This design was run with a modified .lib file in place of the original IHP SG13G2 PDK's. Gate delays, capacitances and power were changed (see the excerpt below), so these are not the results of the original IHP SG13G2. The PDK's .lef, .gds and wire RC files are unchanged.

<file path="config.mk">
export PLATFORM = ihp-sg13g2
export DESIGN_NAME = chip8_keypad_ctrl
export DESIGN_NICKNAME = d
export VERILOG_FILES = /design/src/rtl/chip8_keypad_ctrl.sv
export SDC_FILE = /design/constraint.sdc
export NUM_CORES = 1
export LEC_CHECK = 0
export ABC_AREA = 0
export CAP_MARGIN = 0
export CORE_MARGIN = 20
export CORE_UTILIZATION = 40
export DETAILED_ROUTE_END_ITERATION = 6
export DONT_BUFFER_PORTS = 1
export LIB_FILES = /design/modified/sg13g2_stdcell_typ_1p20V_25C.lib
export PLACE_DENSITY = 0.63
export SKIP_CTS_REPAIR_TIMING = 1
export SLEW_MARGIN = 20
export SYNTH_ARGS = -nofsm -noshare
export SYNTH_HDL_FRONTEND = slang
export SYNTH_SLANG_ARGS = --single-unit
export TNS_END_PERCENT = 50
</file>
<file path="constraint.sdc">
create_clock -name clk -period 9.58 [get_ports clk]
set_input_delay 1.916 -clock clk [delete_from_list [all_inputs] [get_ports clk]]
set_output_delay 1.916 -clock clk [all_outputs]
set_load 0.03 [all_outputs]
</file>
<file path="src/rtl/chip8_keypad_ctrl.sv">
// Keypad front end: two-flop synchroniser, per-key debounce, press/release event FIFO, FX0A wait engine.
// Latency: key_state follows a clean keys_raw step after DEBOUNCE_CYCLES+2 edges; an event reaches ev_valid 2 edges after that.
// Backpressure: ev_ready stalls the FIFO; events stay pending per key while it is full and coalesce (flagging overflow) on repeats.
module chip8_keypad_ctrl #(
    parameter int  NUM_KEYS        = 16,
    parameter int  DEBOUNCE_CYCLES = 4,
    parameter int  FIFO_DEPTH      = 4,
    localparam int IDX_W           = $clog2(NUM_KEYS),
    localparam int CNT_W           = $clog2(FIFO_DEPTH) + 1
) (
    input  logic                clk,
    input  logic                reset,
    input  logic [NUM_KEYS-1:0] keys_raw,
    output logic [NUM_KEYS-1:0] key_state,
    output logic                any_key,
    output logic                ev_valid,
    input  logic                ev_ready,
    output logic [IDX_W-1:0]    ev_key,
    output logic                ev_release,
    output logic [CNT_W-1:0]    ev_count,
    output logic                overflow,
    input  logic                overflow_clr,
    input  logic                wait_start,
    input  logic                wait_cancel,
    output logic                wait_busy,
    output logic                wait_done,
    output logic [IDX_W-1:0]    wait_key
);

    localparam int        PTR_W  = $clog2(FIFO_DEPTH);
    localparam logic [7:0] DB_MAX = 8'(DEBOUNCE_CYCLES - 1);
    localparam logic [NUM_KEYS-1:0] ONE_KEY = {{(NUM_KEYS-1){1'b0}}, 1'b1};

    typedef struct packed {
        logic             rel;
        logic [IDX_W-1:0] key;
    } ev_t;

    typedef enum logic [1:0] {
        ST_IDLE,
        ST_ARMED,
        ST_HELD
    } state_t;

    logic [NUM_KEYS-1:0] sync1_q, sync2_q;
    logic [NUM_KEYS-1:0] key_state_q, key_prev_q;
    logic [7:0]          db_cnt_q [NUM_KEYS];
    logic [NUM_KEYS-1:0] press_pend_q, rel_pend_q;
    logic                overflow_q;

    ev_t                 mem_q [FIFO_DEPTH];
    logic [PTR_W-1:0]    wr_ptr_q, rd_ptr_q;
    logic [CNT_W-1:0]    count_q;

    state_t              state_q;
    logic [NUM_KEYS-1:0] arm_mask_q;
    logic [IDX_W-1:0]    cap_q;
    logic                busy_q, done_q;
    logic [IDX_W-1:0]    wait_key_q;

    logic [NUM_KEYS-1:0] rise, fall;
    logic                sel_vld, sel_rel;
    logic [IDX_W-1:0]    sel_idx;
    logic                push, pop, full;
    logic [NUM_KEYS-1:0] press_clr, rel_clr;
    logic                ovf_set;
    logic [NUM_KEYS-1:0] cand;
    logic                cand_vld;
    logic [IDX_W-1:0]    cand_idx;

    // Edges of the debounced map, seen one cycle after key_state moves.
    assign rise = key_state_q & ~key_prev_q;
    assign fall = ~key_state_q & key_prev_q;

    // Two-flop synchroniser on every raw key line.
    always_ff @(posedge clk or posedge reset) begin
        if (reset) begin
            sync1_q <= '0;
            sync2_q <= '0;
        end else begin
            sync1_q <= keys_raw;
            sync2_q <= sync1_q;
        end
    end

    // Per-key debounce: flip key_state after DEBOUNCE_CYCLES consecutive differing samples.
    always_ff @(posedge clk or posedge reset) begin
        if (reset) begin
            key_state_q <= '0;
            key_prev_q  <= '0;
            for (int k = 0; k < NUM_KEYS; k++) db_cnt_q[k] <= '0;
        end else begin
            key_prev_q <= key_state_q;
            for (int k = 0; k < NUM_KEYS; k++) begin
                if (sync2_q[k] == key_state_q[k]) begin
                    db_cnt_q[k] <= '0;
                end else if (db_cnt_q[k] == DB_MAX) begin
                    key_state_q[k] <= sync2_q[k];
                    db_cnt_q[k]    <= '0;
                end else begin
                    db_cnt_q[k] <= db_cnt_q[k] + 8'd1;
                end
            end
        end
    end

    // Pick the next pending event: lowest press first, then lowest release.
    always_comb begin
        sel_idx = '0;
        sel_rel = 1'b0;
        if (|press_pend_q) begin
            for (int k = NUM_KEYS - 1; k >= 0; k--)
                if (press_pend_q[k]) sel_idx = IDX_W'(k);
        end else begin
            sel_rel = 1'b1;
            for (int k = NUM_KEYS - 1; k >= 0; k--)
                if (rel_pend_q[k]) sel_idx = IDX_W'(k);
        end
    end

    assign sel_vld   = (|press_pend_q) | (|rel_pend_q);
    assign full      = (count_q == CNT_W'(FIFO_DEPTH));
    assign pop       = ev_valid & ev_ready;
    assign push      = sel_vld & (~full | pop);
    assign press_clr = (push & ~sel_rel) ? (ONE_KEY << sel_idx) : '0;
    assign rel_clr   = (push &  sel_rel) ? (ONE_KEY << sel_idx) : '0;
    // A repeat edge on a bit not being drained this cycle is merged and lost.
    assign ovf_set   = (|(rise & press_pend_q & ~press_clr)) | (|(fall & rel_pend_q & ~rel_clr));

    // Pending event bits and the sticky overflow flag (a new set beats a clear).
    always_ff @(posedge clk or posedge reset) begin
        if (reset) begin
            press_pend_q <= '0;
            rel_pend_q   <= '0;
            overflow_q   <= 1'b0;
        end else begin
            press_pend_q <= (press_pend_q & ~press_clr) | rise;
            rel_pend_q   <= (rel_pend_q & ~rel_clr) | fall;
            if (ovf_set)
                overflow_q <= 1'b1;
            else if (overflow_clr)
                overflow_q <= 1'b0;
        end
    end

    // Event FIFO storage and pointers; pointers wrap naturally at the power-of-two depth.
    always_ff @(posedge clk or posedge reset) begin
        if (reset) begin
            wr_ptr_q <= '0;
            rd_ptr_q <= '0;
            count_q  <= '0;
            for (int i = 0; i < FIFO_DEPTH; i++) mem_q[i] <= '0;
        end else begin
            if (push) begin
                mem_q[wr_ptr_q] <= '{rel: sel_rel, key: sel_idx};
                wr_ptr_q        <= wr_ptr_q + PTR_W'(1);
            end
            if (pop)
                rd_ptr_q <= rd_ptr_q + PTR_W'(1);
            if (push && !pop)
                count_q <= count_q + CNT_W'(1);
            else if (pop && !push)
                count_q <= count_q - CNT_W'(1);
        end
    end

    // Lowest-index fresh rise among keys not held when the wait was armed.
    always_comb begin
        cand     = rise & ~arm_mask_q;
        cand_idx = '0;
        for (int k = NUM_KEYS - 1; k >= 0; k--)
            if (cand[k]) cand_idx = IDX_W'(k);
    end
    assign cand_vld = |cand;

    // FX0A wait engine: arm, capture the first new press, complete on its release.
    always_ff @(posedge clk or posedge reset) begin
        if (reset) begin
            state_q    <= ST_IDLE;
            arm_mask_q <= '0;
            cap_q      <= '0;
            busy_q     <= 1'b0;
            done_q     <= 1'b0;
            wait_key_q <= '0;
        end else begin
            done_q <= 1'b0;
            case (state_q)
                ST_IDLE: begin
                    if (wait_start && !wait_cancel) begin
                        state_q    <= ST_ARMED;
                        arm_mask_q <= key_state_q;
                        busy_q     <= 1'b1;
                    end
                end
                ST_ARMED: begin
                    arm_mask_q <= arm_mask_q & ~fall;
                    if (wait_cancel) begin
                        state_q <= ST_IDLE;
                        busy_q  <= 1'b0;
                    end else if (cand_vld) begin
                        state_q <= ST_HELD;
                        cap_q   <= cand_idx;
                    end
                end
                ST_HELD: begin
                    if (wait_cancel) begin
                        state_q <= ST_IDLE;
                        busy_q  <= 1'b0;
                    end else if (fall[cap_q]) begin
                        state_q    <= ST_IDLE;
                        busy_q     <= 1'b0;
                        done_q     <= 1'b1;
                        wait_key_q <= cap_q;
                    end
                end
                default: begin
                    state_q <= ST_IDLE;
                    busy_q  <= 1'b0;
                end
            endcase
        end
    end

    assign key_state  = key_state_q;
    assign any_key    = |key_state_q;
    assign ev_valid   = (count_q != '0);
    assign ev_key     = mem_q[rd_ptr_q].key;
    assign ev_release = mem_q[rd_ptr_q].rel;
    assign ev_count   = count_q;
    assign overflow   = overflow_q;
    assign wait_busy  = busy_q;
    assign wait_done  = done_q;
    assign wait_key   = wait_key_q;

endmodule

</file>
<file path="ihp-sg13g2_excerpts/config.mk">
# Excerpt of ihp-sg13g2/config.mk
# A value set with ?= is a default, which the design's own settings replace.
export DONT_USE_CELLS += \
sg13g2_lgcp_1 \
sg13g2_sighold \
sg13g2_slgcp_1 \
sg13g2_dfrbp_2
export MIN_ROUTING_LAYER    ?= Metal2
export MAX_ROUTING_LAYER    ?= Metal5
</file>
<file path="ihp-sg13g2_excerpts/tech.lef">
# Excerpt of ihp-sg13g2/lef/sg13g2_tech.lef
LAYER Metal1
  TYPE ROUTING ;
  DIRECTION HORIZONTAL ;
  PITCH 0.42 ;
  WIDTH 0.16 ;
END Metal1
LAYER Metal2
  TYPE ROUTING ;
  DIRECTION VERTICAL ;
  PITCH 0.48 ;
  WIDTH 0.20 ;
END Metal2
LAYER Metal3
  TYPE ROUTING ;
  DIRECTION HORIZONTAL ;
  PITCH 0.42 ;
  WIDTH 0.20 ;
END Metal3
LAYER Metal4
  TYPE ROUTING ;
  DIRECTION VERTICAL ;
  PITCH 0.48 ;
  WIDTH 0.20 ;
END Metal4
LAYER Metal5
  TYPE ROUTING ;
  DIRECTION HORIZONTAL ;
  PITCH 0.42 ;
  WIDTH 0.20 ;
END Metal5
# Excerpt of ihp-sg13g2/lef/sg13g2_stdcell.lef
SITE CoreSite
  CLASS CORE ;
  SIZE 0.48 BY 3.78 ;
END CoreSite
</file>
<file path="ihp-sg13g2_excerpts/setRC.tcl">
# Excerpt of ihp-sg13g2/setRC.tcl
# kohm/um and pF/um, for estimates until the routed wires are extracted.
set_layer_rc -layer Metal2 -resistance 2.53519E-03 -capacitance 1.69121E-04
set_layer_rc -layer Metal3 -resistance 1.54329E-03 -capacitance 1.82832E-04
set_layer_rc -layer Metal4 -resistance 6.31424E-04 -capacitance 1.66454E-04
set_layer_rc -layer Metal5 -resistance 6.84051E-04 -capacitance 8.57431E-05
set_wire_rc -signal -resistance 2.07259E-03 -capacitance 1.73072E-04
set_wire_rc -clock -resistance 2.48603E-03 -capacitance 1.44812E-04
</file>
<file path="ihp-sg13g2_excerpts/modified/cells.lib">
/* modified .lib (not the original values) */
/* Excerpt of the modified library that the flow read. Cells: for some kinds of gate, the type with
   the most total area after synthesis of the first run. Some cells of the worst setup path after
   synthesis of the first run are included. Some of that path's arcs have their delay table, with
   only the index points near the path's slews and loads. The other tables are samples, cut to their
   first index points. Other cells, attributes and tables are omitted. */
/* /design/modified/sg13g2_stdcell_typ_1p20V_25C.lib (modified) */
library (sg13g2_stdcell_typ_1p20V_25C) {
  delay_model : table_lookup;
  capacitive_load_unit (1,pf);
  leakage_power_unit : "1pW";
  time_unit : "1ns";
  voltage_unit : "1V";
  input_threshold_pct_fall : 50;
  input_threshold_pct_rise : 50;
  nom_voltage : 1.2;
  output_threshold_pct_fall : 50;
  output_threshold_pct_rise : 50;
  slew_lower_threshold_pct_fall : 20;
  slew_lower_threshold_pct_rise : 20;
  slew_upper_threshold_pct_fall : 80;
  slew_upper_threshold_pct_rise : 80;
  power_lut_template (POWER_7x7ds1) {
    variable_1 : input_transition_time;
    variable_2 : total_output_net_capacitance;
  }
  lu_table_template (TIMING_DELAY_7x7ds1) {
    variable_1 : input_net_transition;
    variable_2 : total_output_net_capacitance;
  }
  power_lut_template (passive_POWER_7x1ds1) {
    variable_1 : input_transition_time;
  }
  cell (sg13g2_a21oi_1) {
    area : 9.072;
    cell_leakage_power : 62.9624;
    pin (Y) {
      direction : "output";
      function : "!((A1*A2)+B1)";
      timing () {
        related_pin : "A1";
        timing_sense : negative_unate;
        timing_type : combinational;
        cell_rise (TIMING_DELAY_7x7ds1) {
          index_1 ("0.0186, 0.0966");
          index_2 ("0.001, 0.0234, 0.039");
          values ( \
            "0.0370591, 0.141175, 0.212301", \
            "0.0573918, 0.166818, 0.238279" \
          );
        }
      }
    }
    pin (A1) {
      direction : "input";
      capacitance : 0.00319476;
    }
    pin (A2) {
      direction : "input";
      capacitance : 0.00323246;
    }
    pin (B1) {
      direction : "input";
      capacitance : 0.00305099;
    }
  }
  cell (sg13g2_and2_1) {
    area : 9.072;
    cell_leakage_power : 77.0616;
    pin (X) {
      direction : "output";
      function : "(A*B)";
      timing () {
        related_pin : "A";
        timing_sense : positive_unate;
        timing_type : combinational;
        cell_rise (TIMING_DELAY_7x7ds1) {
          index_1 ("0.0186, 0.0966, 0.174");
          index_2 ("0.001, 0.0234, 0.039");
          values ( \
            "0.0603307, 0.122925, 0.162694", \
            "0.0896234, 0.153103, 0.192804", \
            "0.108846, 0.173077, 0.212984" \
          );
        }
      }
    }
    pin (A) {
      direction : "input";
      capacitance : 0.00294937;
    }
    pin (B) {
      direction : "input";
      capacitance : 0.0029419;
    }
  }
  cell (sg13g2_buf_1) {
    area : 7.2576;
    cell_leakage_power : 67.2934;
    pin (X) {
      direction : "output";
      function : "A";
      timing () {
        related_pin : "A";
        timing_sense : positive_unate;
        timing_type : combinational;
        cell_fall (TIMING_DELAY_7x7ds1) {
          index_1 ("0.0186, 0.0966");
          index_2 ("0.001, 0.0234, 0.039");
          values ( \
            "0.0453205, 0.0927863, 0.122786", \
            "0.0735139, 0.122237, 0.152293" \
          );
        }
      }
    }
    pin (A) {
      direction : "input";
      capacitance : 0.00228602;
    }
  }
  cell (sg13g2_dfrbpq_1) {
    area : 48.9888;
    cell_leakage_power : 525.831;
    pin (Q) {
      direction : "output";
      function : "IQ";
      timing () {
        related_pin : "CLK";
        timing_sense : non_unate;
        timing_type : rising_edge;
        cell_rise (TIMING_DELAY_7x7ds1) {
          index_1 ("0.0186, 0.0966, 0.174");
          index_2 ("0.001, 0.0234");
          values ( \
            "0.0922241, 0.130718", \
            "0.114391, 0.153224", \
            "0.129536, 0.168297" \
          );
        }
      }
    }
    pin (CLK) {
      direction : "input";
      capacitance : 0.00304665;
      internal_power () {
        rise_power (passive_POWER_7x1ds1) {
          index_1 ("0.0186, 0.0966, 0.174");
          values ( \
            "0.00706995, 0.00682272, 0.00683962" \
          );
        }
      }
    }
    pin (D) {
      direction : "input";
      capacitance : 0.00156158;
    }
    pin (RESET_B) {
      direction : "input";
      capacitance : 0.00559533;
    }
    ff (IQ,IQN) {
      clear : "RESET_B'";
      clocked_on : "CLK";
      next_state : "D";
    }
  }
  cell (sg13g2_inv_1) {
    area : 5.4432;
    cell_leakage_power : 51.6626;
    pin (Y) {
      direction : "output";
      function : "!(A)";
      timing () {
        related_pin : "A";
        timing_sense : negative_unate;
        timing_type : combinational;
        cell_rise (TIMING_DELAY_7x7ds1) {
          index_1 ("0.0186, 0.0966");
          index_2 ("0.001, 0.0234, 0.039");
          values ( \
            "0.0224155, 0.0925376, 0.139669", \
            "0.0434184, 0.138843, 0.187853" \
          );
        }
      }
    }
    pin (A) {
      direction : "input";
      capacitance : 0.00369901;
    }
  }
  cell (sg13g2_mux2_1) {
    area : 18.144;
    cell_leakage_power : 221.705;
    pin (X) {
      direction : "output";
      function : "(!S*A0)+(S*A1)";
      timing () {
        related_pin : "A0";
        timing_sense : positive_unate;
        timing_type : combinational;
        cell_rise (TIMING_DELAY_7x7ds1) {
          index_1 ("0.0186, 0.0966, 0.174");
          index_2 ("0.001, 0.0234, 0.039");
          values ( \
            "0.0590995, 0.111927, 0.145133", \
            "0.0856657, 0.138743, 0.172021", \
            "0.103744, 0.157489, 0.190874" \
          );
        }
      }
    }
    pin (A0) {
      direction : "input";
      capacitance : 0.00342008;
    }
    pin (A1) {
      direction : "input";
      capacitance : 0.00354807;
    }
    pin (S) {
      direction : "input";
      capacitance : 0.00621188;
    }
  }
  cell (sg13g2_nand2_1) {
    area : 7.2576;
    cell_leakage_power : 51.1847;
    pin (Y) {
      direction : "output";
      function : "!(A*B)";
    }
    pin (A) {
      direction : "input";
      capacitance : 0.00297251;
    }
    pin (B) {
      direction : "input";
      capacitance : 0.00306746;
    }
  }
  cell (sg13g2_nand4_1) {
    area : 10.8864;
    pin (Y) {
      direction : "output";
      function : "!(A*B*C*D)";
      timing () {
        related_pin : "C";
        timing_sense : negative_unate;
        timing_type : combinational;
        cell_fall (TIMING_DELAY_7x7ds1) {
          index_1 ("0.0186, 0.0966, 0.174");
          index_2 ("0.001, 0.0234, 0.039");
          values ( \
            "0.0657275, 0.213405, 0.315085", \
            "0.0870172, 0.238295, 0.340322", \
            "0.101893, 0.259931, 0.362534" \
          );
        }
      }
    }
    pin (A) {
      direction : "input";
      capacitance : 0.00295716;
    }
    pin (B) {
      direction : "input";
      capacitance : 0.00310065;
    }
    pin (C) {
      direction : "input";
      capacitance : 0.00311994;
    }
    pin (D) {
      direction : "input";
      capacitance : 0.00308932;
    }
  }
  cell (sg13g2_nor2_1) {
    area : 7.2576;
    cell_leakage_power : 55.5587;
    pin (Y) {
      direction : "output";
      function : "!(A+B)";
      internal_power () {
        related_pin : "B";
        rise_power (POWER_7x7ds1) {
          index_1 ("0.0186, 0.0966, 0.174");
          index_2 ("0.001, 0.0234, 0.039");
          values ( \
            "0.00221144, 0.00262507, 0.00262755", \
            "0.00212886, 0.0023743, 0.00240947", \
            "0.00228141, 0.00235241, 0.00237126" \
          );
        }
      }
    }
    pin (A) {
      direction : "input";
      capacitance : 0.00270621;
    }
    pin (B) {
      direction : "input";
      capacitance : 0.00259796;
    }
  }
  cell (sg13g2_nor4_1) {
    area : 10.8864;
    pin (Y) {
      direction : "output";
      function : "!(A+B+C+D)";
      timing () {
        related_pin : "D";
        timing_sense : negative_unate;
        timing_type : combinational;
        cell_fall (TIMING_DELAY_7x7ds1) {
          index_1 ("0.0186, 0.0966");
          index_2 ("0.001, 0.0234, 0.039");
          values ( \
            "0.01629, 0.0491098, 0.0712832", \
            "0.0327314, 0.0790611, 0.102982" \
          );
        }
      }
    }
    pin (A) {
      direction : "input";
      capacitance : 0.00265821;
    }
    pin (B) {
      direction : "input";
      capacitance : 0.00267267;
    }
    pin (C) {
      direction : "input";
      capacitance : 0.00264537;
    }
    pin (D) {
      direction : "input";
      capacitance : 0.00252101;
    }
  }
  cell (sg13g2_o21ai_1) {
    area : 9.072;
    cell_leakage_power : 87.3816;
    pin (Y) {
      direction : "output";
      function : "!((A1+A2)*B1)";
      timing () {
        related_pin : "A2";
        timing_sense : negative_unate;
        timing_type : combinational;
        cell_rise (TIMING_DELAY_7x7ds1) {
          index_1 ("0.0186, 0.0966");
          index_2 ("0.001, 0.0234");
          values ( \
            "0.0450325, 0.1666", \
            "0.067681, 0.194034" \
          );
        }
      }
    }
    pin (A1) {
      direction : "input";
      capacitance : 0.00300068;
    }
    pin (A2) {
      direction : "input";
      capacitance : 0.00297313;
    }
    pin (B1) {
      direction : "input";
      capacitance : 0.00285657;
    }
  }
  cell (sg13g2_or2_1) {
    area : 9.072;
    cell_leakage_power : 82.7244;
    pin (X) {
      direction : "output";
      function : "(A+B)";
      timing () {
        related_pin : "A";
        timing_sense : positive_unate;
        timing_type : combinational;
        cell_fall (TIMING_DELAY_7x7ds1) {
          index_1 ("0.0186, 0.0966");
          index_2 ("0.001, 0.0234");
          values ( \
            "0.0593461, 0.100721", \
            "0.0781363, 0.120037" \
          );
        }
      }
    }
    pin (A) {
      direction : "input";
      capacitance : 0.00308594;
    }
    pin (B) {
      direction : "input";
      capacitance : 0.0028714;
    }
  }
  cell (sg13g2_xnor2_1) {
    area : 14.5152;
    cell_leakage_power : 190.872;
    pin (Y) {
      direction : "output";
      function : "!(A^B)";
      timing () {
        related_pin : "A";
        timing_sense : non_unate;
        timing_type : combinational;
        cell_rise (TIMING_DELAY_7x7ds1) {
          index_1 ("0.0186, 0.0966");
          index_2 ("0.001, 0.0234, 0.039");
          values ( \
            "0.0353575, 0.12117, 0.179626", \
            "0.0532596, 0.142079, 0.200771" \
          );
        }
      }
      internal_power () {
        related_pin : "B";
        rise_power (POWER_7x7ds1) {
          index_1 ("0.0186, 0.0966");
          index_2 ("0.001, 0.0234, 0.039");
          values ( \
            "0.00771602, 0.00768395, 0.0075089", \
            "0.00738895, 0.00754187, 0.00750471" \
          );
        }
      }
    }
    pin (A) {
      direction : "input";
      capacitance : 0.00522826;
    }
    pin (B) {
      direction : "input";
      capacitance : 0.00473213;
    }
  }
}
</file>
(results with the modified .lib)
# After elaboration in Yosys (flattened, before gate mapping)
# Index checks and enable logic that the tools add are counted.
[word_totals] ram_bits=0 n_memories=0 regBits=280 mem_bits_ro=0 latch_bits=0 inputBits=22
[op_classes] shift=1 n_lt_le_gt_ge=4 div=0 n_mul=0 n_eq_ne=39 add_sub_neg=20 mux=112 bitwise=45 reduce_logical=39
[op_table] cell="8-bit two-way mux" count=32
[op_table] cell="4-bit two-way mux" count=49
[op_table] cell="16-bit AND" count=10
[op_table] cell="8-bit by 1-bit adder with 8-bit output (second input constant)" count=16
[op_table] cell="8-bit by 2-bit equality test with 1-bit output (second input constant)" count=16
[op_table] cell="16-bit inverter" count=6
[op_table] cell="16-bit OR reduction" count=6
[op_table] cell="16-bit two-way mux" count=3
[op_table] cell="2-bit AND reduction" count=17
[op_table] cell="16-bit OR" count=2
[op_table] cell="16-bit case mux with 2 select lines" count=1
[op_table] cell="20-bit bitwise mux" count=1
[op_table] cell="1-bit inverter" count=18
[op_table] cell="1-bit equality test" count=16
[op_table] cell="1-bit by 4-bit << shifter with 16-bit output (first input constant)" count=1
[op_table] cell="5-bit two-way mux" count=3
[op_table] cell="3-bit AND reduction" count=4
[op_table] cell="1-bit two-way mux" count=11
[op_table] cell="5-bit binary-select mux with 2-bit select" count=1
[op_table] cell="5-bit demux with 2-bit select" count=1
[op_table] cell="2-bit two-way mux" count=5
[op_table] cell="3-bit >= comparator (second input constant)" count=2
[op_table] cell="3-bit two-way mux" count=2
[op_table] cell="3-bit inequality test (second input constant)" count=2
[op_table] cell="20 further kinds" count=35

# Logic depth before layout (Yosys ltp)
# Gate-level depths: netlist of the first run.
[depth] ltp_word=24 ltp_mapped=14 depth_no_buf=9

# Worst setup path after synthesis of the first run
# Ideal clock, no wire load.
[synth_timing] kind="input-to-reg" startpoint="input port ev_ready" endpoint="register overflow_q, in the netlist overflow" path_stages=9 required_time_ps=9504 arrival_ps=2605 path_buffers=2 path_slack_ps=6899 setup_ps=76 cell_sequence="nor4_1 -> or2_1 -> buf_1 -> or3_1 -> buf_1 -> o21ai_1 -> nand4_1 -> nor4_2 -> nand4_1"
[synth_between] elab_chain_cells=10 elab_cells_between_ends=16 classes_between="mux (3); bitwise (10); reduce/logical (3)"
[synth_rtl] element="start, declared" line_no="17" text="input logic ev_ready,"
[synth_rtl] element="1-bit AND (*)" line_no="123" text="assign pop = ev_valid & ev_ready;"
[synth_rtl] element="1-bit OR (*)" line_no="124" text="assign push = sel_vld & (~full | pop);"
[synth_rtl] element="1-bit AND (*)" line_no="124"
[synth_rtl] element="1-bit AND (on tied branches)" line_no="125, 126"
[synth_rtl] element="16-bit two-way mux (on tied branches)" line_no="125, 126"
[synth_rtl] element="16-bit inverter" line_no="128" text="assign ovf_set = (|(rise & press_pend_q & ~press_clr)) | (|(fall & rel_pend_q & ~rel_clr));"
[synth_rtl] element="16-bit AND" line_no="128"
[synth_rtl] element="16-bit OR reduction" line_no="128"
[synth_rtl] element="1-bit OR (*)" line_no="128"
[synth_rtl] element="1-bit two-way mux or 2-bit nonzero test (tied branches)"
[synth_rtl] element="end signal, assigned" line_no="135" text="overflow_q <= 1'b0;"
[synth_rtl] element="end signal, assigned" line_no="140" text="overflow_q <= 1'b1;"
[synth_rtl] element="end signal, assigned" line_no="142" text="overflow_q <= 1'b0;"
[synth_rtl] element="end, declared" line_no="49" text="logic overflow_q;"
# Mark *: on every way between the ends. The rest lies on a longest branch, timed or not.
# A chain may end at the register's enable or synchronous reset.

# The excerpt's cells in the synthesized netlist of the first run
[synth_cells_by_type] cell="dfrbpq_1" count=280 total_area_um2=13716.9
[synth_cells_by_type] cell="nor2_1" count=217 total_area_um2=1574.9
[synth_cells_by_type] cell="xnor2_1" count=68 total_area_um2=987.0
[synth_cells_by_type] cell="o21ai_1" count=85 total_area_um2=771.1
[synth_cells_by_type] cell="nand2_1" count=94 total_area_um2=682.2
[synth_cells_by_type] cell="mux2_1" count=31 total_area_um2=562.5
[synth_cells_by_type] cell="a21oi_1" count=58 total_area_um2=526.2
[synth_cells_by_type] cell="inv_1" count=79 total_area_um2=430.0
[synth_cells_by_type] cell="and2_1" count=42 total_area_um2=381.0
[synth_cells_by_type] cell="buf_1" count=44 total_area_um2=319.3
[synth_cells_by_type] cell="nor4_1" count=29 total_area_um2=315.7
[synth_cells_by_type] cell="nand4_1" count=25 total_area_um2=272.2
[synth_cells_by_type] cell="or2_1" count=12 total_area_um2=108.9
[synth_cells_by_type] cell="types not in the excerpt (19)" count=234 total_area_um2=2885.9
[synth_cells_by_type] cell="all cells" count=1298 total_area_um2=23533.8

# Worst setup path after synthesis of the first run, arc by arc
# Ideal clock, no wire load.
[synth_path_start] kind="input-to-reg" port_arrival_ns=1.9160
[synth_arcs] cell="nor4_1" arc="D -> Y" edges="rise -> fall" in_slew_ns=0.0000 output_load_pF=0.0081 cell_delay_ns=0.0217 out_arrival_ns=1.9377
[synth_arcs] cell="or2_1" arc="A -> X" edges="fall -> fall" in_slew_ns=0.0355 output_load_pF=0.0050 cell_delay_ns=0.0708 out_arrival_ns=2.0085
[synth_arcs] cell="buf_1" arc="A -> X" edges="fall -> fall" in_slew_ns=0.0219 output_load_pF=0.0287 cell_delay_ns=0.1043 out_arrival_ns=2.1128
[synth_arcs] cell="or3_1" arc="C -> X" edges="fall -> fall" in_slew_ns=0.0823 output_load_pF=0.0023 cell_delay_ns=0.0898 out_arrival_ns=2.2025
[synth_arcs] cell="buf_1" arc="A -> X" edges="fall -> fall" in_slew_ns=0.0208 output_load_pF=0.0168 cell_delay_ns=0.0797 out_arrival_ns=2.2823
[synth_arcs] cell="o21ai_1" arc="A2 -> Y" edges="fall -> rise" in_slew_ns=0.0522 output_load_pF=0.0032 cell_delay_ns=0.0671 out_arrival_ns=2.3494
[synth_arcs] cell="nand4_1" arc="C -> Y" edges="rise -> fall" in_slew_ns=0.0565 output_load_pF=0.0051 cell_delay_ns=0.1034 out_arrival_ns=2.4528
[synth_arcs] cell="nor4_2" arc="B -> Y" edges="fall -> rise" in_slew_ns=0.0817 output_load_pF=0.0030 cell_delay_ns=0.0889 out_arrival_ns=2.5417
[synth_arcs] cell="nand4_1" arc="A -> Y" edges="rise -> fall" in_slew_ns=0.0598 output_load_pF=0.0016 cell_delay_ns=0.0628 out_arrival_ns=2.6045
[synth_path_end] arrival_ns=2.6045 required_time_ns=9.5037 path_slack_ns=6.8992

(results with the modified .lib)
==> results of run 1 <==
-- critical path, delay by kind of cell --
kind	cells	cell delay, ps
buffers and inverters	11	1820
-- cell usage after synthesis, drive strengths merged (4+ instances only) --
cell type | count | area share
dfrbpq | 280 | 0.58
nor2 | 217 | 0.067
nand2 | 94 | 0.029
o21ai | 85 | 0.033
inv | 79 | 0.018
xnor2 | 68 | 0.042
a21oi | 58 | 0.022
buf | 54 | 0.019
xor2 | 49 | 0.030
and2 | 42 | 0.016
nand3 | 41 | 0.016
nor4 | 32 | 0.016
mux2 | 31 | 0.024
nand2b | 29 | 0.011
nor2b | 29 | 0.011
nand4 | 25 | 0.012
a22oi | 22 | 0.010
nor3 | 17 | 0.0069
or2 | 12 | 0.0046
mux4 | 9 | 0.015
a21o | 6 | 0.0032
and3 | 6 | 0.0032
a221oi | 4 | 0.0025
or3 | 4 | 0.0022
-- routing by layer --
layer,wire [um],vias up
Metal2,19500,3925
Metal4,521,0
Metal5,0,-
Metal1,-,4669
Metal3,17400,92
-- registers in the layout (all words and copies together) (netlist names), 4 cells and up --
name	cells
cap_q	4
db_cnt_q	128
key_state	16
sync1_q	16
arm_mask_q	16
press_pend_q	16
mem_q	20
wait_key	4
sync2_q	16
key_prev_q	16
rel_pend_q	16
-- cells by family (layout without fill, tap and decap cells) --
kind of cell / count (synthesis) / count (layout)
AOI/OAI and AO/OA: 175 / 175
xor gates and xnor gates: 117 / 117
buffers and inverters: 133 / 198
DFF: 280 / 280
muxes: 40 / 40
and+or+nand+nor: 553 / 553
-- final timing paths --
kind | from | end | cells past startpoint
min | sync1_q[12]$_DFF_PP0_ | sync2_q[12]$_DFF_PP0_ | 0
max reg2reg | press_pend_q[13]$_DFF_PP0_ | overflow$_DFFE_PP0P_ | 11
min reg2reg | sync1_q[12]$_DFF_PP0_ | sync2_q[12]$_DFF_PP0_ | 0
max in group clk | key_state[4]$_DFFE_PP0P_ | any_key | 2
max | reset | mem_q[3]$_DFFE_PP0P_ | 11
min in group asynchronous | reset | wait_key[3]$_DFFE_PP0P_ | 1
-- cell type report --
cell class                      instances  area, um^2
Timing Repair Buffer                   70         508
Clock buffer                           49        2030
Sequential cell                       280       13700
Inverter                               79         430
Multi-Input combinational cell        885        8930
Fill cell                            3355       32100
-- power breakdown --
part	switching, mW	internal, mW
clock	0.355	0.573
combinational	0.388	0.212
sequential	0.191	1.20
total	0.934	1.98
-- per-stage QoR --
step	hold slack, ps	instance area (um^2)
after floorplan	107	23500
after global placement	108	23600
after detailed placement	108	23600
after CTS	106	25600
after global routing	111	25600
final	110	25600
==> metrics.md, run 1 <==
| Metric | Value |
|---|---|
| XOR/XNOR Fraction of Synth Area | `0.0722` |
| Most frequent cells in the layout | `dfrbpq_1, nor2_1, nand2_1` |
| Cell count after placement | `1314` |
| # setup viols final | `0` |
| Port Buffers | `0` |
| Synthesized cell area | `23500 um^2` |
| Share of layout cells above drive strength 1 | `0.0389` |
| Power Density | `114 nW/um^2` |
| Max-cap violations | `0` |
| Die Ht | `283 um` |
| Fin crit period | `3600 ps` |
| First-pass GRT wire length | `59400 um` |
| Wire per inst | `27.5 um` |
| CTS Buf Count | `44` |
| Clock Latency Late Sink | `260 ps` |
| Critical path type | `in2async` |
| CTS tree | `done` |
| Fmax | `0.278 GHz` |
| Pwr Total | `2.92 mW` |
| Fin util | `0.444` |
| Starting Density | `0.408` |
| Synthesized instance count | `1298` |
| Fin crit share | `0.376` |
| Grt ovf | `0` |
| Synth warn | `1` |
| Largest net degree at the start of global routing | `9` |
| Routing usage on Metal4 | `0.000805` |
| Worst-path fanout max | `8` |
| Seq/Total Area, Yosys | `0.583` |
| CTS clk-pin slew, worst paths | `20 ps` |
| Relative slew slack | `0.836` |
| Max-fanout violation count | `0` |
| Die width | `283 um` |
| Via density | `6.37` |
| Pre-CTS WS | `5700 ps` |
| I/O Pins | `55` |
| Netlist cell types | `32` |
| Vias in the first global route | `9026` |
| Post-Route Skew | `9.11 ps` |
| Fin cells | `1363` |
| H-tree depth | `3` |
| N_diodes | `0` |
| Routability Congestion | `0.490` |
| GR Util Metal2 | `0.145` |
| Cell Chain, Critical Path | `inv_1 -> buf_1 -> buf_1 -> buf_1 -> buf_1 -> buf_1 -> buf_1 -> buf_1 -> buf_1 -> buf_1 -> buf_1` |
| Critical Path End Type | `async pin` |
| DRC | `0` |
| Synth Flop Type | `dfrbpq_1` |
| Reg2Reg Setup Slack | `7720 ps` |
| Worst vdd ir | `0.00115 V` |
| GRT busiest layer | `Metal2` |
| Largest stage delay, worst path | `210 ps` |
| Post-synthesis compound-gate area fraction | `0.0710` |
| Setup TNS | `0 ps` |
| CP arrival | `3750 ps` |
| Sink Count | `280` |
| Type of origin of the critical path | `primary input` |
| Commonest non-fill, non-tap cell in the layout | `dfrbpq_1` |
| Final HPWL DP | `28100 um` |
| Synthesis-to-layout area growth | `8.83%` |
| Crit path top cell by count | `buf_1` |
| Antenna violations before repair | `0` |
| Post-synthesis mux area share | `0.0385` |
| Clock Tree Buf Depth | `3` |
| Leakage | `2100 nW` |
| Syn Area/Cell | `18.1 um^2` |
| Gr usage total | `0.0617` |
| Cell row count | `63` |
| Clock tree root buffer cell | `buf_8` |
| Taps Inserted | `0` |
| Core area | `57700 um^2` |
| Pins Over Slew Limit | `0` |
| Final hold violation count | `0` |
| RSZ-0062 raised after global routing | `false` |
| Die ar. | `79800 um^2` |
| Syn nets | `1320` |
| #FFs+latches synth | `280` |
| DRT Pass-1 Iters | `4` |
| Layout Nets | `1382` |
| Antenna-violating nets left | `0` |
| Fin worst setup slack | `5980 ps` |
| Final WL | `37500 um` |
| CP max-delay cell | `buf_1` |
| Status | `finished, final reports clean` |
| Simple-Gate Fraction of Synth Area | `0.198` |
| Grt Metal3 use | `0.105` |
| Largest family of logic cells by synthesized area | `simple AND/OR/NAND/NOR gates` |
| HP Class | `reg2reg` |
| Slew @ Worst Pin | `412 ps` |
| Vias | `8686` |
| Required @ worst endpoint | `9730 ps` |
| Starting DRC count in detailed routing | `420` |
No activity file was read; power rests on OpenSTA's default activity.
==> run 2, diff against run 1 <==
--- a/config.mk
+++ b/config.mk
@@ -5,14 +5,14 @@
 export SDC_FILE = /design/constraint.sdc
 export NUM_CORES = 1
 export LEC_CHECK = 0
-export ABC_AREA = 0
+export ABC_AREA = 1
 export CAP_MARGIN = 0
 export CORE_MARGIN = 20
 export CORE_UTILIZATION = 40
 export DETAILED_ROUTE_END_ITERATION = 6
 export DONT_BUFFER_PORTS = 1
 export LIB_FILES = /design/modified/sg13g2_stdcell_typ_1p20V_25C.lib
-export PLACE_DENSITY = 0.63
+export PLACE_DENSITY = 0.65
 export SKIP_CTS_REPAIR_TIMING = 1
 export SLEW_MARGIN = 20
 export SYNTH_ARGS = -nofsm -noshare
==> constraint.sdc (replaced) <==
create_clock -name clk -period 3.3 [get_ports clk]
set_input_delay 0.66 -clock clk [delete_from_list [all_inputs] [get_ports clk]]
set_output_delay 0.66 -clock clk [all_outputs]
set_load 0.03 [all_outputs]
(results with the modified .lib)
==> run 2 against run 1 <==
Against the previous run:
- combinational power grew to 3.2 times the previous value
- via count rose by 10%
- sequential cell count is the same
- synthesized cell count is 13% higher
- wire length is 4.2% higher
- hold slack hardly changed
- worst setup slack lost 4500 ps
- design area up 0.19%
- area after synthesis decreased by 0.75%
- core utilization is 0.26 points higher
- largest cell class unchanged
- largest power group unchanged
==> metrics.md, run 2 <==
| Metric | Value |
|---|---|
| Netlist cell types | `31 (-3.1%)` |
| Fmax | `0.563 GHz` |
| Max FFs per register | `128 (unchanged)` |
| Most frequent cells in the layout | `nor2_1, dfrbpq_1, inv_1` |
| Grt ovf | `0 (unchanged)` |
| # fillers | `3381 (+0.77%)` |
| CTS Buf Count | `44 (unchanged)` |
| CP max-delay cell | `nand4_1` |
| I/O Pins | `55 (unchanged)` |
| Core area | `57500 um^2 (-0.40%)` |
| N_diodes | `0 (unchanged)` |
| Leading area contributor after synthesis | `dfrbpq_1` |
| Wire per inst | `25.1 um (-8.7%)` |
| Cell row count | `63 (unchanged)` |
| Starting DRC count in detailed routing | `427 (+1.7%)` |
| Logic pwr share | `0.221 (+0.015)` |
| Max-fanout violation count | `0 (unchanged)` |
| First-pass GRT wire length | `62300 um (+4.9%)` |
| Clock Latency Late Sink | `260 ps (about the same)` |
| Syn Area/Cell | `16.0 um^2 (-12%)` |
| Clock Tree Buf Depth | `3 (unchanged)` |
| Vias | `9558 (+10%)` |
| Synthesized instance count | `1462 (+13%)` |
| Synthesized cell area | `23400 um^2 (-0.75%)` |
| DRT Pass-1 Iters | `5 (+1)` |
| Critical path type | `reg2out` |
| Share of layout cells above drive strength 1 | `0.0695 (+0.0306)` |
| RSZ-0062 raised after global routing | `false` |
| Largest Register | `db_cnt_q` |
| CTS tree | `done` |
| Starting Density | `0.406 (-0.00144)` |
| Seq/Total Area, Yosys | `0.587 (+0.00439)` |
| Gr usage total | `0.0648 (+0.00304)` |
| Detail Route Metal3 WL | `17800 um (+2.0%)` |
| Synthesis-to-layout area growth | `9.86%` |
| Antenna violations before repair | `0 (unchanged)` |
| Largest stage delay, worst path | `430 ps (+220 ps)` |
| CP arrival | `1110 ps (-2640 ps)` |
| Synth Flop Type | `dfrbpq_1` |
| Fin crit period | `1770 ps` |
| HP Class | `reg2reg` |
| #FFs+latches synth | `280 (unchanged)` |
| Largest net degree at the start of global routing | `9 (unchanged)` |
| Relative slew slack | `0.826 (-0.00924)` |
| Vias in the first global route | `9728 (+7.8%)` |
| # setup viols final | `0 (unchanged)` |
| Top-count cell post-synth | `nor2_1` |
| Synth warn | `1 (unchanged)` |
| Top cell type's share of synthesized area | `0.587 (+0.00439)` |
| Power Density | `342 nW/um^2 (+200%)` |
| Leakage | `2070 nW (-1.6%)` |
| Die width | `282 um (-0.32%)` |
| Syn nets | `1484 (+12%)` |
| Switching Power | `2.89 mW (+210%)` |
| Fin crit share | `0.538` |
| Leading cell types by total area after synthesis | `dfrbpq_1, nor2_1, nor3_1, inv_1, nand2_1` |
| Routability Congestion | `0.505 (+3.0%)` |
| Die ar. | `79300 um^2 (-0.64%)` |
| Status | `finished, final reports clean` |
| Layout Nets | `1574 (+14%)` |
| Die Ht | `282 um (-0.32%)` |
| Type of origin of the critical path | `register` |
| Max-cap violations | `0 (unchanged)` |
| Dpl cell area | `23600 um^2 (+0.21%)` |
| Commonest non-fill, non-tap cell in the layout | `nor2_1` |
| Final WL | `39100 um (+4.2%)` |
| Commonest cells post-synth | `nor2_1, dfrbpq_1, inv_1` |
| Cell Chain, Critical Path | `nor4_1 -> nand4_1` |
| Required @ worst endpoint | `2640 ps (-7090 ps)` |
| Via density | `6.15 (-3.5%)` |
| Pins Over Slew Limit | `0 (unchanged)` |
| Port Buffers | `0 (unchanged)` |
| Metal4 WL | `730 um (+40%)` |
| Crit path buffers/inverters | `0 (-11)` |
| CTS clk-pin slew, worst paths | `20 ps (about the same)` |
| Metal2 WL | `20500 um (+5.0%)` |
| H-tree depth | `3 (unchanged)` |
| Final hold violation count | `0 (unchanged)` |
| Clock share of power | `0.306 (-0.012)` |
| Sequential power share | `0.473 (-0.003)` |
| Worst vdd ir | `0.0200 V (+1600%)` |
| Worst-path fanout max | `7 (-1)` |
| Final Cell Area | `25700 um^2 (+0.19%)` |
| Post-Route Skew | `8.97 ps (-0.134 ps)` |
| Internal | `5.89 mW (+200%)` |
| Slew @ Worst Pin | `435 ps (+23.2 ps)` |
| Setup TNS | `0 ps (unchanged)` |
| Worst path top cell family by delay | `simple AND/OR/NAND/NOR gates` |
| Taps Inserted | `0 (unchanged)` |
| Top flop regs | `db_cnt_q (128), mem_q (20)` |
| DRC | `0 (unchanged)` |
| Final HPWL DP | `30500 um (+8.3%)` |
| Antenna-violating nets left | `0 (unchanged)` |
| Critical Path End Type | `output port` |
| Sink Count | `280 (unchanged)` |
| Sw frac | `0.329 (+0.00897)` |
| Clock tree root buffer cell | `buf_8` |
## run 2: changes by cell type in the layout (fill, tap and decap cells not counted), moves of 29 or more
cell     previous run  this run
nor3_1             16       158
inv_1              79       200
nor2_1            217       298
xor2_1             49         0
nand2_1            94       141
xnor2_1            68        23
and2_1             42         3
mux2_1             31         2
## run 2: logic make-up (layout without fill, tap and decap cells)
kind of cell	Yosys count	count (layout)	synth area share
simple gates	757	757	0.270
compound gates	159	159	0.0639
buf+inv	241	334	0.0632
mux	2	2	0.00155
flops	280	280	0.587
xor+xnor	23	23	0.0143
## run 2: worst register-to-register path, stage delays in order (launching register included)
cell and delay (ps):
dfrbpq_1 130, nor4_1 160, nand4_1 130, nor2_1 50
o21ai_1 130, inv_1 160, buf_1 200, nand2_1 130
nor2_1 60, nor3_1 30, nor2_1 40, nand2_1 50
nor2_2 40, nand2_2 40, nor2_2 30, nand2_2 30
## run 2: power by group through the flow
stage               Sequential, mW  Combinational (mW)  Clock, mW
detailed placement            4.19                1.93          0
floorplan                     4.01                1.49          0
global placement              4.18                1.90          0
global route                  4.24                2.23       2.84
finish                        4.15                1.94       2.68
CTS                           4.17                1.95       2.72
## run 2: cell type report
class | instances | area [um^2] | share of cell area
Sequential cell | 280 | 13700 | 0.535
Multi-Input combinational cell | 941 | 8170 | 0.318
Clock buffer | 49 | 2030 | 0.0790
Inverter | 216 | 1250 | 0.0486
Timing Repair Buffer | 69 | 503 | 0.0196
## run 2: through the flow
step / power [mW] / util / hold WS (ps) / worst slack (ps) / std cells
after global routing: 9.31 / 0.446 / 111 / 1400 / 1555
final: 8.78 / 0.446 / 110 / 1530 / 1555
after detailed placement: 6.13 / 0.411 / 108 / 1620 / 1506
after CTS: 8.84 / 0.446 / 109 / 1450 / 1555
after global placement: 6.07 / 0.411 / 108 / 1640 / 1506
after floorplan: 5.50 / - / 107 / 1170 / 1462
## run 2: per-layer routing
layer   vias to the layer above  share of wire  global-route usage
Metal1                     5122              -                   -
Metal2                     4301           0.52               0.156
Metal3                      133           0.46               0.108
Metal4                        2          0.019                   0
Metal5                        -         0.0012                   0
## run 2: final timing paths
path,endpoint,start,slack [ps],cells past startpoint
hold reg to reg,sync2_q[12]$_DFF_PP0_,sync1_q[12]$_DFF_PP0_,110,0
hold / removal,sync2_q[12]$_DFF_PP0_,sync1_q[12]$_DFF_PP0_,110,0
min in group asynchronous,db_cnt_q[16]$_DFF_PP0_,reset,520,1
setup reg to reg,overflow$_DFFE_PP0P_,rel_pend_q[4]$_DFF_PP0_,1820,15
setup / recovery,any_key,key_state[8]$_DFFE_PP0P_,1530,2
max in group asynchronous,db_cnt_q[103]$_DFF_PP0_,reset,1890,5
==> run 3, diff against run 2 <==
--- a/config.mk
+++ b/config.mk
@@ -12,7 +12,7 @@
 export DETAILED_ROUTE_END_ITERATION = 6
 export DONT_BUFFER_PORTS = 1
 export LIB_FILES = /design/modified/sg13g2_stdcell_typ_1p20V_25C.lib
-export PLACE_DENSITY = 0.65
+export PLACE_DENSITY = 0.63
 export SKIP_CTS_REPAIR_TIMING = 1
 export SLEW_MARGIN = 20
 export SYNTH_ARGS = -nofsm -noshare
==> constraint.sdc (replaced) <==
create_clock -name clk -period 1.8 [get_ports clk]
set_input_delay 0.36 -clock clk [delete_from_list [all_inputs] [get_ports clk]]
set_output_delay 0.36 -clock clk [all_outputs]
set_load 0.03 [all_outputs]
(results with the modified .lib)
==> run 3 against run 2 <==
Against the previous run:
- global-route usage hardly changed
- via count is 1.6% higher
- combinational power is 88% higher
- count of clock-buffer cells in the layout stayed put
- critical path depth is 17 higher
- critical path type is now reg2reg
- critical endpoint is now overflow$_DFFE_PP0P_
- highest routed layer is now Metal4
==> metrics.md, run 3 (synthesis gave the netlist of run 2 again) <==
| Metric | Value |
|---|---|
| Routability Congestion | `0.510 (+0.99%)` |
| Final hold violation count | `0 (unchanged)` |
| Fin crit share | `0.797` |
| Required @ worst endpoint | `1990 ps (-650 ps)` |
| Critical path type | `reg2reg` |
| Metal4 WL | `775 um (+6.2%)` |
| Wire per inst | `24.9 um (-0.74%)` |
| Reg2Reg Setup Slack | `370 ps (-1450 ps)` |
| Worst vdd ir | `0.0125 V (-38%)` |
| Worst-path fanout max | `5 (-2)` |
| Die Ht | `282 um (unchanged)` |
| Core area | `57500 um^2 (unchanged)` |
| Port Buffers | `0 (unchanged)` |
| Sink Count | `280 (unchanged)` |
| Top flop regs | `db_cnt_q (128), mem_q (20)` |
| I/O Pins | `55 (unchanged)` |
| DRT Pass-1 Iters | `5 (unchanged)` |
| Cell row count | `63 (unchanged)` |
| Antenna-violating nets left | `0 (unchanged)` |
| Max-fanout violation count | `0 (unchanged)` |
| Setup TNS | `0 ps (unchanged)` |
| Die ar. | `79300 um^2 (unchanged)` |
| Largest net degree at the start of global routing | `9 (unchanged)` |
| Power Density | `626 nW/um^2 (+83%)` |
| First-pass GRT wire length | `62700 um (+0.51%)` |
| Final HPWL DP | `30500 um (about the same)` |
| Type of origin of the critical path | `register` |
| Synthesis-to-layout area growth | `10.3%` |
| Clock Tree Buf Depth | `3 (unchanged)` |
| Gr usage total | `0.0652 (+0.000477)` |
| Taps Inserted | `0 (unchanged)` |
| Die width | `282 um (unchanged)` |
| Starting Density | `0.406 (unchanged)` |
| Fin crit period | `1430 ps` |
| Antenna violations before repair | `0 (unchanged)` |
| Post-Route Skew | `7.78 ps (-1.19 ps)` |
| HP Class | `reg2reg` |
| Starting DRC count in detailed routing | `383 (-10%)` |
| Grt ovf | `0 (unchanged)` |
| RSZ-0062 raised after global routing | `false` |
| Leakage | `2060 nW (-0.43%)` |
| Via density | `6.21 (+1.0%)` |
| Final Cell Area | `25800 um^2 (+0.37%)` |
| Clock Latency Late Sink | `260 ps (about the same)` |
| Dpl cell area | `23700 um^2 (+0.40%)` |
| Most frequent cells in the layout | `nor2_1, dfrbpq_1, inv_1` |
| N_diodes | `0 (unchanged)` |
| Largest Register | `db_cnt_q` |
| DRC | `0 (unchanged)` |
| Status | `finished, final reports clean` |
| Commonest non-fill, non-tap cell in the layout | `nor2_1` |
| Vias in the first global route | `9930 (+2.1%)` |
| CTS Buf Count | `44 (unchanged)` |
| # setup viols final | `0 (unchanged)` |
| Metal2 WL | `19700 um (-3.8%)` |
| Relative slew slack | `0.883 (+0.0569)` |
| Multi-input logic area | `8170 um^2 (unchanged)` |
| CP arrival | `1620 ps (+510 ps)` |
| Pins Over Slew Limit | `0 (unchanged)` |
| Fmax | `0.697 GHz` |
| Detail Route Metal3 WL | `18500 um (+4.1%)` |
| # fillers | `3392 (+0.33%)` |
| H-tree depth | `3 (unchanged)` |
| Layout Nets | `1583 (+0.57%)` |
| Slew @ Worst Pin | `293 ps (-143 ps)` |
| Vias | `9710 (+1.6%)` |
| Clock tree root buffer cell | `buf_8` |
| CTS tree | `done` |
| Max-cap violations | `0 (unchanged)` |
| Final WL | `39000 um (-0.16%)` |
| CTS clk-pin slew, worst paths | `20 ps (about the same)` |
| Critical Path End Type | `register` |
| Share of layout cells above drive strength 1 | `0.0716 (+0.00216)` |
| Register area | `13700 um^2 (unchanged)` |
| Max FFs per register | `128 (unchanged)` |
-- run 3: changes by cell type in the layout (fill, tap and decap cells not counted) --
cell / change
buf_8: +1
buf_1: +5
inv_4: -1
buf_2: +3
inv_8: +1
-- run 3: worst paths after layout --
kind,start,end,cells after the start
worst max-delay path,press_pend_q[3]$_DFF_PP0_,overflow$_DFFE_PP0P_,19
worst min-delay path,sync1_q[11]$_DFF_PP0_,sync2_q[11]$_DFF_PP0_,0
worst max register to register,press_pend_q[3]$_DFF_PP0_,overflow$_DFFE_PP0P_,19
worst min register to register,sync1_q[11]$_DFF_PP0_,sync2_q[11]$_DFF_PP0_,0
max in group asynchronous,reset,rel_pend_q[5]$_DFF_PP0_,4
min in group asynchronous,reset,sync1_q[12]$_DFF_PP0_,1
-- run 3: layer usage --
metal	share of wire	global-route usage
Metal2	0.51	0.151
Metal3	0.47	0.114
Metal4	0.020	0
Metal5	0	0
-- run 3: critical path: stages, from the launching register on --
cell      delay (ps)
dfrbpq_1         120
inv_4             40
nand4_1          180
nor2_2            70
inv_2             40
nor2_2            70
nand2_1           60
nor2_2            60
nor2_1            60
buf_1            120
nor3_2            70
nand2_1           90
nor2_1            60
nor3_1            30
nor2_1            80
nand2_1           60
nor2_1            50
nand2_1           50
nor2_2            40
nand2_2           30
-- run 3: power by group --
group | switching, mW | internal, mW
Clock | 1.87 | 3.05
Combinational | 2.51 | 1.14
Sequential | 0.927 | 6.62
-- run 3: final cells by class --
cell class,count,share of cell area
Sequential cell,280,0.533
Timing Repair Buffer,78,0.0229
Clock buffer,49,0.0787
Inverter,216,0.0487
Multi-Input combinational cell,941,0.317
-- run 3: per-stage QoR --
stage          setup WS [ps]  hold slack, ps  cells  power (mW)  utilization
2_1_floorplan            636             107   1462        10.1            -
3_3_place_gp             406             108   1515        11.2        0.413
3_5_place_dp             394             108   1515        11.2        0.413
4_1_cts                  379            84.8   1564        16.2        0.448
5_1_grt                  209            72.2   1564        17.1        0.448
6_report                 366             111   1564        16.1        0.448
